## src/rtl/mips_pkg.sv

```systemverilog
// mips_pkg: loader state encoding and word-packing constants shared by the boot loader.
package mips_pkg;
    localparam int BYTES_PER_WORD = 4;
    typedef enum logic [1:0] {IDLE, LOAD, WRITE, RUN} loader_state_t;
endpackage

```

## src/rtl/byte_packer.sv

```systemverilog
// byte_packer: collects stream bytes little-endian into one instruction word.
module byte_packer
    import mips_pkg::*;
#(
    parameter int MEM_WIDTH = 32
)(
    input  logic                 clk,
    input  logic                 rst_n,
    input  logic                 clr,
    input  logic                 push,
    input  logic [7:0]           byte_in,
    output logic [MEM_WIDTH-1:0] word,
    output logic                 full
);
    logic [1:0]           r_cnt;
    logic [MEM_WIDTH-1:0] r_word;
    always_ff @(posedge clk or negedge rst_n) begin
        if (!rst_n) begin
            r_cnt  <= '0;
            r_word <= '0;
        end else if (clr) begin
            r_cnt  <= '0;
            r_word <= '0;
        end else if (push) begin
            r_word[{r_cnt, 3'b000} +: 8] <= byte_in;
            r_cnt                        <= r_cnt + 2'd1;
        end
    end
    assign word = r_word;
    // high on the push that completes the word, so the FSM can leave LOAD on that edge
    assign full = push && (r_cnt == 2'(BYTES_PER_WORD - 1));
endmodule

```

## src/rtl/imem_boot_loader.sv

```systemverilog
// imem_boot_loader: streams bytes into instruction memory, then releases the CPU to run.
module imem_boot_loader
    import mips_pkg::*;
#(
    parameter int MEM_WIDTH = 32,
    parameter int MEM_DEPTH = 1024,
    parameter int ADDR_SIZE = 32,
    parameter int LEN_W     = $clog2(MEM_DEPTH) + 1
)(
    input  logic                 clk,
    input  logic                 rst_n,
    input  logic                 load_start,
    input  logic [LEN_W-1:0]     load_len,
    input  logic                 run_req,
    input  logic [7:0]           byte_data,
    input  logic                 byte_valid,
    output logic                 byte_ready,
    input  logic [ADDR_SIZE-1:0] pc_addr,
    output logic [ADDR_SIZE-1:0] imem_addr,
    output logic [MEM_WIDTH-1:0] imem_wdata,
    output logic                 imem_we,
    output logic                 cpu_run,
    output logic                 load_done,
    output logic                 load_err
);
    loader_state_t        r_state;
    logic [LEN_W-1:0]     r_len;
    logic [LEN_W-1:0]     r_ptr;
    logic                 r_byte_ready;
    logic                 r_imem_we;
    logic                 r_cpu_run;
    logic                 r_load_done;
    logic                 r_load_err;
    logic [LEN_W-1:0]     w_ptr_inc;
    logic                 w_len_ok;
    logic                 w_idle_or_run;
    logic                 w_start_ok;
    logic                 w_push;
    logic                 w_clr;
    logic                 w_full;
    logic [MEM_WIDTH-1:0] w_word;

    assign w_len_ok      = (load_len != '0) && (load_len <= LEN_W'(MEM_DEPTH));
    assign w_idle_or_run = (r_state == IDLE) || (r_state == RUN);
    assign w_start_ok    = w_idle_or_run && load_start && w_len_ok;
    assign w_push        = byte_valid && r_byte_ready;
    assign w_clr         = w_start_ok || (r_state == WRITE);
    assign w_ptr_inc     = r_ptr + LEN_W'(1);

    byte_packer #(.MEM_WIDTH(MEM_WIDTH)) u_packer (
        .clk     (clk),
        .rst_n   (rst_n),
        .clr     (w_clr),
        .push    (w_push),
        .byte_in (byte_data),
        .word    (w_word),
        .full    (w_full)
    );

    always_ff @(posedge clk or negedge rst_n) begin
        if (!rst_n) begin
            r_state      <= IDLE;
            r_len        <= '0;
            r_ptr        <= '0;
            r_byte_ready <= 1'b0;
            r_imem_we    <= 1'b0;
            r_cpu_run    <= 1'b0;
            r_load_done  <= 1'b0;
            r_load_err   <= 1'b0;
        end else begin
            r_load_done <= 1'b0;
            r_load_err  <= w_idle_or_run && load_start && !w_len_ok;
            case (r_state)
                IDLE, RUN: begin
                    // load_start outranks run_req even when its length is rejected
                    if (w_start_ok) begin
                        r_state      <= LOAD;
                        r_len        <= load_len;
                        r_ptr        <= '0;
                        r_byte_ready <= 1'b1;
                        r_cpu_run    <= 1'b0;
                    end else if (run_req && !load_start) begin
                        r_state   <= RUN;
                        r_cpu_run <= 1'b1;
                    end
                end
                LOAD: begin
                    if (w_full) begin
                        r_state      <= WRITE;
                        r_byte_ready <= 1'b0;
                        r_imem_we    <= 1'b1;
                    end
                end
                WRITE: begin
                    r_imem_we <= 1'b0;
                    r_ptr     <= w_ptr_inc;
                    if (w_ptr_inc == r_len) begin
                        r_state     <= RUN;
                        r_cpu_run   <= 1'b1;
                        r_load_done <= 1'b1;
                    end else begin
                        r_state      <= LOAD;
                        r_byte_ready <= 1'b1;
                    end
                end
                default: r_state <= IDLE;
            endcase
        end
    end

    assign byte_ready = r_byte_ready;
    assign imem_we    = r_imem_we;
    assign imem_wdata = w_word;
    assign cpu_run    = r_cpu_run;
    assign load_done  = r_load_done;
    assign load_err   = r_load_err;
    assign imem_addr  = (r_state == RUN) ? pc_addr : ADDR_SIZE'({r_ptr, 2'b00});
endmodule

```

## config.mk

```make
export PLATFORM = ihp-sg13g2
export DESIGN_NAME = imem_boot_loader
export DESIGN_NICKNAME = d
export VERILOG_FILES = /design/src/rtl/mips_pkg.sv /design/src/rtl/byte_packer.sv /design/src/rtl/imem_boot_loader.sv
export SDC_FILE = /design/constraint.sdc
export NUM_CORES = 1
export LEC_CHECK = 0
export ABC_AREA = 1
export BUFFER_PORTS_ARGS = -buffer_cell sg13g2_buf_2
export CORE_MARGIN = 20
export CORE_UTILIZATION = 35
export DETAILED_ROUTE_END_ITERATION = 10
export GPL_TIMING_DRIVEN = 1
export PLACE_DENSITY = 0.65
export SLEW_MARGIN = 20
export SYNTH_ARGS = -nofsm -noshare
export SYNTH_HDL_FRONTEND = slang
export SYNTH_HIERARCHICAL = 1
export SYNTH_SLANG_ARGS = --single-unit
```

## constraint.sdc

```tcl
create_clock -name clk -period 2.2 [get_ports clk]
set_clock_uncertainty 0.05 [all_clocks]
set_input_delay 0.33 -clock clk [delete_from_list [all_inputs] [get_ports clk]]
set_output_delay 0.33 -clock clk [all_outputs]
set_load 0.005 [all_outputs]
```

==> results_dict.tcl, run 1 <==
set metrics [dict create \
    netlist_instances 393 \
    slew_headroom 0.891 \
    cts_tree "done" \
    ys_warn_count 4 \
    avgSynthCellArea_um2 15.0 \
    start_util 0.365 \
    ctsResizeCount 0 \
    routed_wl_mm 14.0 \
    layoutNonFillerInstCount 549 \
    die_area_um2 28800 \
    cp_data_required_time_ns 2.36 \
    violations "fanout limit" \
    ys.flop_type "dfrbpq_1" \
    finalMaxSlewViolations 0 \
    path_buf_inv 3 \
    critPathKind "reg -> reg" \
    antenna_found_initial 0 \
    cts_buffers 17 \
    die_h_um 170 \
    n_fill_cell 1004 \
    finalSetupViolations 0 \
    gp_routability_congestion 0.589 \
    fin_crit_ns 1.82 \
    drc 0 \
    critical_path.max_stage_delay_ns 0.24 \
    grt_pass1_vias 3182 \
    end_kind "register" \
    port_buffers 124 \
    ios 125 \
    drt_iter0_markers 128 \
    wl_per_cell_um 25.4 \
    syn-cell-area_um2 5880 \
    antenna_cells 0 \
    num_vias 3050 \
    synth-seq-area-share 0.525 \
    path_clk_slew_ns 0.03 \
    hold_class "in -> reg" \
    cts-root-buf "buf_4" \
    maxClockFrequency_mhz 548 \
    worstMarginPinSlew_ns 0.274 \
    r2r_slack_ns 0.38 \
    synthMostInstantiatedCell "nand2_1" \
    crit_path_cell_trace "inv_1, nor2_1, nor3_1, and2_1, nor2_1, inv_1, buf_1, nor2b_1, nand2_1, nand2_1" \
    wl_metal4_um 158 \
    yosys-top-cells-area "dfrbpq_1 52%, nand2_1 16%, nand3_1 5.1%" \
    coreArea_um2 16100 \
    drt_pre_antenna_iters 4 \
    vias_per_cell 5.56 \
    antenna_left 0 \
    finalNetCount 606 \
    cts_setup_buffers 0 \
    area_growth_pct 27.2 \
    p_leak_uw 0.575 \
    clockBufferDepth 2 \
    status "complete, but fails checks" \
    setup_tns_ns 0 \
    drt-metal2-wl_mm 6.81 \
    ff_latch_area_um2 3090 \
    cpLargestDelayFamily "simple AND/OR/NAND/NOR gates" \
    synth_common_cells "132 x nand2_1, 63 x dfrbpq_1, 33 x nand3_1" \
    worst_path_max_delay_cell "nor2b_1" \
    post-synth-top-area-cell "dfrbpq_1" \
    crit_fanout 7 \
    place_inst 531 \
    drive_above_1_share 0.282 \
    postCtsHoldBufs 0 \
    wl_metal3_mm 6.98 \
    clock_latency_ns 0.33 \
    rows 33 \
    grt_max_degree 17 \
    vdd_drop_max_mv 13.6 \
    syn-num-nets 449 \
    rsz0062_at_grt "false" \
    power_density_nw_per_um2 598 \
    clkSinkCount 63 \
    grt-ovfl-total 0 \
    fin_util 0.465 \
    htreeDepth 4 \
    grt_util_all_layers 0.0654 \
    synth.top_cell.area_share 0.525 \
    worstSetupStartpointType "register" \
    grt_pass1_wl_mm 21.0 \
    multi_input_area_um2 2510 \
    drv_fanout 1 \
    fp.dieW_um 170 \
    ys_ff_latch 63 \
    n_tap_cell 0 \
    synth.distinct_cells 26 \
    maxCapViolations 0 \
    period_share 0.829 \
    hold_viol_final 0 \
    cp.arrival_ns 1.99 \
    dpl.hpwl_mm 11.4 \
]
==> flip-flops by register name, indices dropped and copies added, names as in the netlist <==
name / count
byte_ready: 1
r_state: 2
u_packer/r_cnt: 2
imem_we: 1
load_done: 1
r_len: 11
r_ptr: 11
cpu_run: 1
u_packer/word: 32
load_err: 1
==> layer usage <==
layer / track usage / share of wire
Metal2: 0.147 / 0.49
Metal3: 0.118 / 0.50
Metal4: 0 / 0.011
Metal5: 0 / 0.0015
==> cell type report <==
| class | instances | share of cell area |
|---|---|---|
| Sequential cell | 63 | 0.412 |
| Clock inverter | 1 | 0.000727 |
| Clock buffer | 17 | 0.0524 |
| Multi-Input combinational cell | 288 | 0.336 |
| Timing Repair Buffer | 151 | 0.176 |
| Inverter | 29 | 0.0221 |
==> tightest hold or removal path, cell delays in order <==
cell,delay (ns)
buf_2,0.06
nand2_1,0.04
o21ai_1,0.04
==> stage by stage <==
| step | cell area, µm² | hold WS (ns) | power, µW | setup slack (ns) |
|---|---|---|---|---|
| after global routing | 7480 | 0.117 | 4730 | 0.203 |
| after global placement | 7090 | 0.227 | 3620 | 0.210 |
| final | 7480 | 0.124 | 4480 | 0.375 |
| after floorplan | 5880 | 0.218 | 3040 | 0.549 |
| after CTS | 7480 | 0.110 | 4520 | 0.363 |
| after detailed placement | 7090 | 0.230 | 3640 | 0.170 |
==> placed cells by master, fill, tap and decap left out <==
| cell type | n |
|---|---|
| a21oi_1 | 15 |
| a21oi_2 | 1 |
| and2_1 | 1 |
| buf_1 | 27 |
| buf_2 | 124 |
| buf_4 | 1 |
| buf_8 | 16 |
| dfrbpq_1 | 63 |
| inv_1 | 26 |
| inv_2 | 4 |
| mux2_1 | 9 |
| nand2_1 | 132 |
| nand2_2 | 2 |
| nand2b_1 | 3 |
| nand2b_2 | 1 |
| nand3_1 | 33 |
| nand4_1 | 3 |
| nor2_1 | 22 |
| nor2_2 | 2 |
| nor2b_1 | 31 |
| nor2b_2 | 3 |
| nor3_1 | 2 |
| nor3_2 | 1 |
| nor4_1 | 2 |
| o21ai_1 | 15 |
| xnor2_1 | 6 |
| xor2_1 | 4 |
==> worst paths after layout <==
| check | start | end | cells past startpoint |
|---|---|---|---|
| min in group asynchronous | rst_n | u_packer/word[1] | 1 |
| max reg2reg | r_state[1] | u_packer/word[12] | 10 |
| min reg2reg | u_packer/word[7] | u_packer/word[7] | 2 |
| max in group asynchronous | rst_n | r_ptr[8] | 3 |
| max | r_state[1] | u_packer/word[12] | 10 |
| min | load_len[2] | r_len[2] | 3 |
==> report_power, final <==
group | internal (µW) | switching (µW)
logic | 613 | 771
clock network | 548 | 311
registers | 2060 | 171
total | 3220 | 1250
==> cell families (layout without fill, tap and decap cells) <==
group                     count (synthesis)  in the layout  synth area share
and+or+nand+nor                         238            238             0.326
DFF                                      63             63             0.525
buffers and inverters                    42            198            0.0481
AOI/OAI and AO/OA                        31             31            0.0487
xor gates and xnor gates                 10             10            0.0247
muxes                                     9              9            0.0278
Power figures use the tool's default switching activity.
==> inputs of run 2 (changes only) <==
Settings changed: PLACE_DENSITY 0.65 to 0.67.
Clock period 2.2 ns to 1.56 ns, I/O delays scaled along.
==> run 2 against run 1 <==
The run ends with fanout limit, setup timing unresolved. Power is 48% higher. Die area stayed put. Worst hold slack worse by 0.085 ns. Critical path type unchanged. Critical endpoint is now r_state[1]. Largest power group unchanged.
==> results_dict.tcl, run 2 (synthesis results as in run 1) <==
set metrics [dict create \
    hold_viol_final 0 \
    maxCapViolations 0 \
    p_leak_uw 0.555 \
    vdd_drop_max_mv 10.5 \
    grt_pass1_wl_mm 22.6 \
    cts_tree "done" \
    cts_buffers 17 \
    worstSetupStartpointType "register" \
    gp_routability_congestion 0.593 \
    clockBufferDepth 2 \
    drt-metal2-wl_mm 7.51 \
    wl_per_cell_um 24.5 \
    drc 0 \
    cts-root-buf "buf_4" \
    clock_latency_ns 0.34 \
    hold_class "in -> reg" \
    worst_path_max_delay_cell "dfrbpq_2" \
    worstSetupStartpoint "r_ptr[1]" \
    cpLargestDelayFamily "simple AND/OR/NAND/NOR gates" \
    crit_path_cell_trace "nand2_2, nor3_2, nand3_1, nor2b_2, nand4_1, buf_1, xnor2_1, xor2_1, nand3_1, nand3_1, nand2_1, nand2_1" \
    antenna_left 0 \
    crit_top_cell "nand3_1" \
    crit_fanout 5 \
    largest_register_ff_count 32 \
    status "complete, but fails checks" \
    slew_headroom 0.897 \
    critical_path.max_stage_delay_ns 0.20 \
    wl_metal3_mm 7.18 \
    setup_ws_ns -0.0632 \
    hold_start "load_len[3]" \
    timing.hold.ws_ns 0.0395 \
    drv_fanout 1 \
    grt_max_degree 17 \
    maxClockFrequency_mhz 616 \
    die_h_um 170 \
    fin_area_um2 8020 \
    rows 33 \
    grt-ovfl-total 0 \
    mostFrequentLayoutCells "134 x buf_2, 131 x nand2_1, 72 x buf_1" \
    grt_pass1_vias 3455 \
    critPathKind "reg -> reg" \
    port_buffers 124 \
    start_util 0.365 \
    dpl.hpwl_mm 12.1 \
    crit-reg2reg-launch "r_ptr[1]" \
    path_buf_inv 1 \
    ios 125 \
    coreArea_um2 16100 \
    power_density_nw_per_um2 828 \
    num_vias 3303 \
    antenna_cells 0 \
    clkSinkCount 63 \
    violations "fanout limit, setup timing" \
    area_growth_pct 36.3 \
    postCtsHoldBufs 0 \
    grt_util_all_layers 0.0706 \
    period_share 1.04 \
    end_kind "register" \
    dpl_cell_area_um2 7540 \
    wl_metal4_um 257 \
    vias_per_cell 5.42 \
    place_ws_ns -0.0758 \
    n_tap_cell 0 \
    antenna_found_initial 0 \
    worstMarginPinSlew_ns 0.259 \
    drt_pre_antenna_iters 4 \
    final_common_cell "buf_2" \
    finalSetupViolations 3 \
    drive_above_1_share 0.287 \
    finalNetCount 666 \
    die_area_um2 28800 \
    total_power_uw 6640 \
    cp_data_required_time_ns 1.73 \
    htreeDepth 4 \
    path_clk_slew_ns 0.03 \
    fin_crit_ns 1.62 \
    drt_iter0_markers 164 \
    cp.arrival_ns 1.80 \
    routed_wl_mm 14.9 \
    rsz0062_at_grt "true" \
    finalMaxSlewViolations 0 \
    fp.dieW_um 170 \
]
run 2: worst paths after layout:
kind / endpoint / slack [ns] / cells after the start
worst max-delay path: r_state[1] / -0.06 / 12
worst min-delay path: r_len[3] / 0.04 / 2
worst max register to register: r_state[1] / -0.06 / 12
worst min register to register: u_packer/word[5] / 0.24 / 2
max in group asynchronous: r_ptr[6] / 0.98 / 3
min in group asynchronous: u_packer/word[20] / 0.08 / 1
run 2: through the flow:
stage / setup TNS [ns] / util / instances
after floorplan: 0 / - / 393
after global placement: -0.447 / 0.468 / 584
after detailed placement: -0.766 / 0.468 / 584
after CTS: -0.00831 / 0.497 / 608
after global routing: -0.982 / 0.498 / 609
final: -0.134 / 0.498 / 609
run 2: per-layer routing:
layer   global-route usage  vias up  part of all wire
Metal4                   0        0             0.017
Metal1                   -     1733                 -
Metal5                   0        -                 0
Metal2               0.167     1509              0.50
Metal3               0.120       61              0.48
run 2: worst reg2reg max path, delay by kind of cell, from the launching register on:
family                 cells  stage delay (ns)
flip-flops                 1             0.20
AND/OR/NAND/NOR            9             0.86
XOR/XNOR                   2             0.27
buffers and inverters      1             0.11
run 2: what timing repair did:
action | in CTS | in global routing
setup endpoints to repair | 3 | 10
setup buffers | 6 | 1
pin swaps | 7 | 5
resized for setup | 8 | 0
run 2: final cells by class:
type | instances | area, µm²
fillers | 956 | 8090
flip-flops and latches | 63 | 3090
multi-input cells | 288 | 2530
repair buffers | 211 | 1840
clock buffers | 17 | 392
inverters | 29 | 165
clock inverters | 1 | 5.44
run 2: power by group:
part	total, µW	internal, µW	switching [µW]
Sequential	3150	2910	240
Combinational	2260	1080	1180
Clock	1230	774	453
